$ cat src/rtl/bl_d1_xpose_buf.sv
// -----------------------------------------------------------------------------
// bl_d1_xpose_buf
// 8x8 transpose buffer between the bl_d1 IDCT row pass and the column pass.
// Rows arrive on eight W-bit lanes (a..h = row elements 0..7). Each block is
// stored whole and leaves column by column on eight lanes (s..z = rows 0..7).
// End-of-stream tokens are forwarded in order, after all buffered data.
//
// Ports
//   clock, reset         rising-edge clock, asynchronous active-high reset
//   a_d..h_d             in  W  row element 0..7
//   a_e..h_e, a_v..h_v   in  1  per-lane EOS flag and valid
//   a_b..h_b             out 1  input back-pressure (all lanes identical)
//   s_d..z_d             out W  column element for row 0..7
//   s_e..z_e, s_v..z_v   out 1  output EOS flag and valid (all lanes identical)
//   s_b..z_b             in  1  output back-pressure
//
// Build option
//   BL_XPOSE_DBUF_EN     defined: two ping-pong banks (write one, read other).
//                        undefined: one bank; input stalls while it drains.
// -----------------------------------------------------------------------------
module bl_d1_xpose_buf #(
    parameter int unsigned W = 9
) (
    input  logic         clock,
    input  logic         reset,
    input  logic [W-1:0] a_d,
    input  logic [W-1:0] b_d,
    input  logic [W-1:0] c_d,
    input  logic [W-1:0] d_d,
    input  logic [W-1:0] e_d,
    input  logic [W-1:0] f_d,
    input  logic [W-1:0] g_d,
    input  logic [W-1:0] h_d,
    input  logic         a_e,
    input  logic         b_e,
    input  logic         c_e,
    input  logic         d_e,
    input  logic         e_e,
    input  logic         f_e,
    input  logic         g_e,
    input  logic         h_e,
    input  logic         a_v,
    input  logic         b_v,
    input  logic         c_v,
    input  logic         d_v,
    input  logic         e_v,
    input  logic         f_v,
    input  logic         g_v,
    input  logic         h_v,
    output logic         a_b,
    output logic         b_b,
    output logic         c_b,
    output logic         d_b,
    output logic         e_b,
    output logic         f_b,
    output logic         g_b,
    output logic         h_b,
    output logic [W-1:0] s_d,
    output logic [W-1:0] t_d,
    output logic [W-1:0] u_d,
    output logic [W-1:0] v_d,
    output logic [W-1:0] w_d,
    output logic [W-1:0] x_d,
    output logic [W-1:0] y_d,
    output logic [W-1:0] z_d,
    output logic         s_e,
    output logic         t_e,
    output logic         u_e,
    output logic         v_e,
    output logic         w_e,
    output logic         x_e,
    output logic         y_e,
    output logic         z_e,
    output logic         s_v,
    output logic         t_v,
    output logic         u_v,
    output logic         v_v,
    output logic         w_v,
    output logic         x_v,
    output logic         y_v,
    output logic         z_v,
    input  logic         s_b,
    input  logic         t_b,
    input  logic         u_b,
    input  logic         v_b,
    input  logic         w_b,
    input  logic         x_b,
    input  logic         y_b,
    input  logic         z_b
);

`ifdef BL_XPOSE_DBUF_EN
    localparam bit DBUF = 1'b1;
`else
    localparam bit DBUF = 1'b0;
`endif
    localparam int unsigned NL = 8;
    localparam int unsigned RW = NL * W;

    // Stored blocks: mem_q[bank][row], element c of a row at [c*W +: W]
    logic [RW-1:0] mem_q [2][NL];

    logic          wsel_q, wsel_d;
    logic          rsel_q, rsel_d;
    logic [2:0]    wr_q,   wr_d;
    logic [2:0]    rc_q,   rc_d;
    logic [3:0]    rows_q [2];
    logic [3:0]    rows_d [2];
    logic [1:0]    full_q, full_d;
    logic          eos_q,  eos_d;

    logic [RW-1:0] row_w;
    logic          in_all_v_c, in_eos_c, out_bp_c;
    logic          in_b_c, data_v_c, tok_v_c, out_v_c;
    logic          in_xfer_c, out_xfer_c;
    logic [W-1:0]  col_c [NL];

    // Input row and lane-wide handshake reductions
    assign row_w      = {h_d, g_d, f_d, e_d, d_d, c_d, b_d, a_d};
    assign in_all_v_c = &{a_v, b_v, c_v, d_v, e_v, f_v, g_v, h_v};
    assign in_eos_c   = |{a_e, b_e, c_e, d_e, e_e, f_e, g_e, h_e};
    assign out_bp_c   = |{s_b, t_b, u_b, v_b, w_b, x_b, y_b, z_b};

    // Handshake decode, from registered state only
    assign in_b_c     = eos_q | full_q[wsel_q];
    assign data_v_c   = full_q[rsel_q];
    assign tok_v_c    = eos_q & ~(|full_q);
    assign out_v_c    = data_v_c | tok_v_c;
    assign in_xfer_c  = in_all_v_c & ~in_b_c;
    assign out_xfer_c = out_v_c & ~out_bp_c;

    // Column read: lane k is row k at column rc; rows past the committed count read 0
    always_comb begin
        for (int k = 0; k < NL; k++) begin
            col_c[k] = '0;
            if (data_v_c && (4'(k) < rows_q[rsel_q]))
                col_c[k] = mem_q[rsel_q][3'(k)][32'(rc_q) * W +: W];
        end
    end

    // Next-state: write/commit path, then read/release path; both may apply
    always_comb begin
        wsel_d = wsel_q;
        rsel_d = rsel_q;
        wr_d   = wr_q;
        rc_d   = rc_q;
        rows_d = rows_q;
        full_d = full_q;
        eos_d  = eos_q;

        if (in_xfer_c) begin
            if (in_eos_c) begin
                eos_d = 1'b1;
                // Partial block: commit what was written, the rest reads as zero
                if (wr_q != 3'd0) begin
                    full_d[wsel_q] = 1'b1;
                    rows_d[wsel_q] = 4'(wr_q);
                    wsel_d         = DBUF & ~wsel_q;
                    wr_d           = 3'd0;
                end
            end else begin
                wr_d = wr_q + 3'd1;
                if (wr_q == 3'd7) begin
                    full_d[wsel_q] = 1'b1;
                    rows_d[wsel_q] = 4'd8;
                    wsel_d         = DBUF & ~wsel_q;
                end
            end
        end

        if (out_xfer_c) begin
            if (data_v_c) begin
                rc_d = rc_q + 3'd1;
                if (rc_q == 3'd7) begin
                    full_d[rsel_q] = 1'b0;
                    rsel_d         = DBUF & ~rsel_q;
                end
            end else begin
                // EOS token delivered: return to the start-of-stream state
                eos_d  = 1'b0;
                wr_d   = 3'd0;
                wsel_d = 1'b0;
                rsel_d = 1'b0;
            end
        end
    end

    // Control state register
    always_ff @(posedge clock or posedge reset) begin
        if (reset) begin
            wsel_q    <= 1'b0;
            rsel_q    <= 1'b0;
            wr_q      <= 3'd0;
            rc_q      <= 3'd0;
            rows_q[0] <= 4'd0;
            rows_q[1] <= 4'd0;
            full_q    <= 2'b00;
            eos_q     <= 1'b0;
        end else begin
            wsel_q <= wsel_d;
            rsel_q <= rsel_d;
            wr_q   <= wr_d;
            rc_q   <= rc_d;
            rows_q <= rows_d;
            full_q <= full_d;
            eos_q  <= eos_d;
        end
    end

    // Row storage; stale contents are never visible because reads are gated by full/rows
    always_ff @(posedge clock) begin
        if (in_xfer_c && !in_eos_c)
            mem_q[wsel_q][wr_q] <= row_w;
    end

    // Lane fan-out
    assign a_b = in_b_c;
    assign b_b = in_b_c;
    assign c_b = in_b_c;
    assign d_b = in_b_c;
    assign e_b = in_b_c;
    assign f_b = in_b_c;
    assign g_b = in_b_c;
    assign h_b = in_b_c;

    assign s_d = col_c[0];
    assign t_d = col_c[1];
    assign u_d = col_c[2];
    assign v_d = col_c[3];
    assign w_d = col_c[4];
    assign x_d = col_c[5];
    assign y_d = col_c[6];
    assign z_d = col_c[7];

    assign s_v = out_v_c;
    assign t_v = out_v_c;
    assign u_v = out_v_c;
    assign v_v = out_v_c;
    assign w_v = out_v_c;
    assign x_v = out_v_c;
    assign y_v = out_v_c;
    assign z_v = out_v_c;

    assign s_e = tok_v_c;
    assign t_e = tok_v_c;
    assign u_e = tok_v_c;
    assign v_e = tok_v_c;
    assign w_e = tok_v_c;
    assign x_e = tok_v_c;
    assign y_e = tok_v_c;
    assign z_e = tok_v_c;

endmodule
$ cat config.mk
export PLATFORM = asap7
export DESIGN_NAME = bl_d1_xpose_buf
export DESIGN_NICKNAME = d
export VERILOG_FILES = /design/src/rtl/bl_d1_xpose_buf.sv
export SDC_FILE = /design/constraint.sdc
export NUM_CORES = 1
export LEC_CHECK = 0
export BUFFER_PORTS_ARGS = -buffer_cell BUFx2_ASAP7_75t_R
export CAP_MARGIN = 20
export CORE_AREA = 1 1 23.9 17.3
export CORNER = BC
export CTS_CLUSTER_SIZE = 24
export DETAILED_ROUTE_END_ITERATION = 8
export DIE_AREA = 0 0 24.9 18.3
export GPL_ROUTABILITY_DRIVEN = 0
export PLACE_DENSITY = 0.92
export RECOVER_POWER = 100
export SKIP_CTS_REPAIR_TIMING = 1
export SYNTH_ARGS = -nofsm -noshare
export SYNTH_HDL_FRONTEND = slang
export SYNTH_SLANG_ARGS = --single-unit
$ cat constraint.sdc
# times in ps, capacitances in fF
create_clock -name clock -period 590 [get_ports clock]
set_clock_uncertainty 20 [all_clocks]
set_input_delay 59 -clock clock [delete_from_list [all_inputs] [get_ports clock]]
set_output_delay 59 -clock clock [all_outputs]
set_load 3 [all_outputs]
==> impl_summary.txt <==
----------------------------------------------------
[Status]
  Status ... finished with violations
  Failing checks ... capacitance limit, slew limit

[Drt]
  Routed M2 length ... 1700 um
  DRC Markers ... 0
  Total vias in the final route ... roughly 16,000
  Final wirelength ... around 5200 um
  Remaining antenna violation count ... 0
  First-iteration detailed-routing DRC count ... between 500 and 600
  WL M4 ... 832 um
  M3 wire len ... approximately 2400 um
  Router iterations before antenna repair ... 4
  Number of vias per cell after detailed routing ... a little over 8
  Wire length per cell after detailed routing ... roughly 2.7 um

[Clock network]
  Clock network latency to the later pin of the worst-skew pair ... 66 ps
  CTS max path bufs ... 3
  CTS H-Tree Depth ... 1
  Clock tree from TritonCTS ... done
  CTS buffer count ... 16
  Clock slew at reported path FFs ... between 20 and 25 ps
  Clk sinks ... 302
  Cell chosen for the clock root ... BUFx8

[Timing]
  Final period demand of the worst path ... around 520 ps
  RSZ-0062 raised after global routing ... no
  Aggregate negative setup slack ... 0 ps
  Fin Hold WS ... 1.50 ps
  Endpoints failing setup ... 0
  Pins over their slew limit ... around 50
  Timing-limited maximum frequency ... 1910 MHz
  Hold violation total from the final report ... 0
  Part of the cycle the worst path needs ... 0.887
  Least-Margin Pin Slew ... 395 ps
  Worst slew slack as a fraction of its limit ... -0.234

[Power]
  Maximum vdd ir drop ... about 0.0038 V
  Static leakage power ... ~170 nW
  Power Density ... approximately 6400 nW/um^2
  Total Power Consumption ... between 0.001 and 0.0015 W

[Die]
  Die span in x ... 24.9 um
  Number of top-level pins ... between 150 and 200
  Core Area ... 370 sq um
  Effective utilization at floorplan ... 0.589
  Die outline area ... around 460 sq um
  Rows ... 60
  Height of the chip ... 18.3 um

[Cells and area]
  Net count, final ... between 1,500 and 2,000
  Layout overhead on the synthesized area ... 5.69%
  Fill cells ... about 1,800
  Fraction of layout cells with a size suffix above 1 ... 0.316
  Total inserted antenna cells ... 0
  Utilization after layout ... 0.622
  Cell area after layout ... between 200 and 250 sq um

[Placed design]
  Sum of net half-perimeters after detailed placement ... around 3600 um
  Post-Place Cell Area ... approximately 220 sq um
  # port buffers ... around 160

[Yosys]
  Adder and majority cell fraction of the synthesized area ... 0
  Post-synthesis xor/xnor area fraction ... 0.00221
  Yosys warnings ... 1
  Cell type with the largest total area after synthesis ... DFFHQNx1
  Number of instances in the synthesized netlist ... between 1,500 and 2,000
  Combinational family with the most area after synthesis ... compound AO/OA/AOI/OAI gates
  Leading cell types by total area after synthesis ... DFFHQNx1 (39%), NAND2x1 (12%), AOI21x1 (8.0%), OA211x2 (7.7%), OA21x2 (6.9%)
  Flops & latches, synth ... 302
  Sequential fraction of the synthesis area ... 0.410
  Library cells used by synthesis ... 32
  Post-synthesis compound-gate area fraction ... 0.289
  Synth Area per Inst ... roughly 0.13 sq um
  Simple-gate share of the synthesized area ... 0.184
  Area share of the largest cell type after synthesis ... 0.385
  Syn Std Cell Area ... ~220 sq um

[Setup path]
  Crit start category ... flop
  Type of the worst setup path ... flop to output port
  Sort of element at the end of the critical path ... output port
  Worst Path Arrival ... 445 ps
  Required time at the worst-slack endpoint ... 511 ps
  Critical path fanouts, max ... around 160

[Global route]
  M2 global-route usage ... 0.317
  Remaining global-route overflow ... 0
  Number of global-route vias before repair ... approximately 14,000
  GRT busiest layer ... M2
  Global-route usage over all layers ... 0.132
  Wire length of the first global-routing pass ... 7660 um
  GR M4 Demand/Resource ... 0.0407
  Pin count of the biggest net entering global routing ... around 250
  Global-route track usage on M3 ... 0.257

[Flow run]
  Count of max-cap constraint violations ... 2

[Min path]
  Hold/Removal Path Class ... primary input to flop

----------------------------------------------------
final cells by class:
cell class / count / area [sq um] / area share
multi-input combinational: 1050 / 103 / 0.449
sequential: 302 / 89.3 / 0.388
timing repair buffer: 249 / 19.1 / 0.0829
inverter: 159 / 6.95 / 0.0302
clock buffer: 24 / 5.89 / 0.0256
tap: 120 / 3.50 / 0.0152
tie: 50 / 2.19 / 0.00949
cells by family after synthesis:
group	after synthesis
compound gates	595
xor+xnor	3
buf+inv	356
flops	302
other cells	2
simple gates	452
report_power, final:
part           switching, W  internal (W)  total (W)
Clock              0.000260      0.000275   0.000535
Sequential       0.00000587      0.000762   0.000767
Combinational      0.000114     0.0000596   0.000174
registers in the layout (all words and copies together), names as in the netlist:
signal	flops
full_q	2
rc_q	3
wr_q	3
rows_q	4
eos_q	1
mem_q	288
wsel_q	1
through the flow:
| step | setup slack (ps) | cells |
|---|---|---|
| after floorplan | 328 | 1758 |
| after global placement | 213 | 1856 |
| after detailed placement | 208 | 1856 |
| after CTS | 159 | 1880 |
| after global routing | 95.6 | 1954 |
| final | 66.4 | 1954 |
final timing paths:
path	start	to	slack [ps]	depth (start not counted)
min reg2reg	mem_q[0][501]	mem_q[0][501]	25	2
min in group asynchronous	reset	eos_q	2	3
max in group asynchronous	reset	rc_q[1]	527	3
max reg2reg	wsel_q	mem_q[0][406]	114	5
min	h_d[6]	mem_q[0][501]	1	3
max	rc_q[0]	t_d[7]	66	6
placed cells by master, fill, tap and decap left out:
cell / n
NAND2x1: 295
DFFHQNx1: 288
BUFx2: 244
INVx1: 159
AO21x1: 150
AOI21x1: 150
OA21x2: 147
OA211x2: 144
OR3x1: 82
AND3x1: 41
TIELOx1: 36
BUFx16f: 14
DFFASRHQNx1: 14
TIEHIx1: 14
AND4x1: 8
AND2x2: 7
NOR2x1: 6
BUFx3: 5
OR4x1: 4
OR2x2: 3
XNOR2x2: 3
BUFx8: 3
OAI21x1: 2
AND5x1: 2
OR5x1: 2
BUFx12: 2
BUFx6f: 2
BUFx24: 2
AO211x2: 1
AND3x2: 1
NOR3x1: 1
AOI22x1: 1
BUFx4f: 1
Yosys cell counts (all sizes together):
library cell / count
NAND2: 295
AND4: 8
NOR2: 6
AOI22: 1
OA211: 144
OR5: 2
TIELO: 1
INV: 159
OR3: 82
OR2: 3
AO211: 1
DFFHQN: 288
AO21: 150
OR4: 4
DFFASRHQN: 14
AOI21: 150
AND3: 42
OAI21: 2
TIEHI: 1
AND5: 2
AND2: 7
NOR3: 1
OA21: 147
XNOR2: 3
BUF: 197
per-layer routing:
metal / share of wire / vias to the layer above
M4: 0.16 / 232
M3: 0.47 / 1446
M2: 0.33 / 8455
M6: 0 / 0
M5: 0.043 / 0
M7: 0 / -
M1: - / 5864
critical path, stage by stage, from the launching register on:
cell and delay, ps:
DFFASRHQNx1 76, BUFx24 38, BUFx24 36, OA211x2 80
OR3x1 25, AND3x1 16, BUFx2 17
No activity file was read; power rests on OpenSTA's default activity.
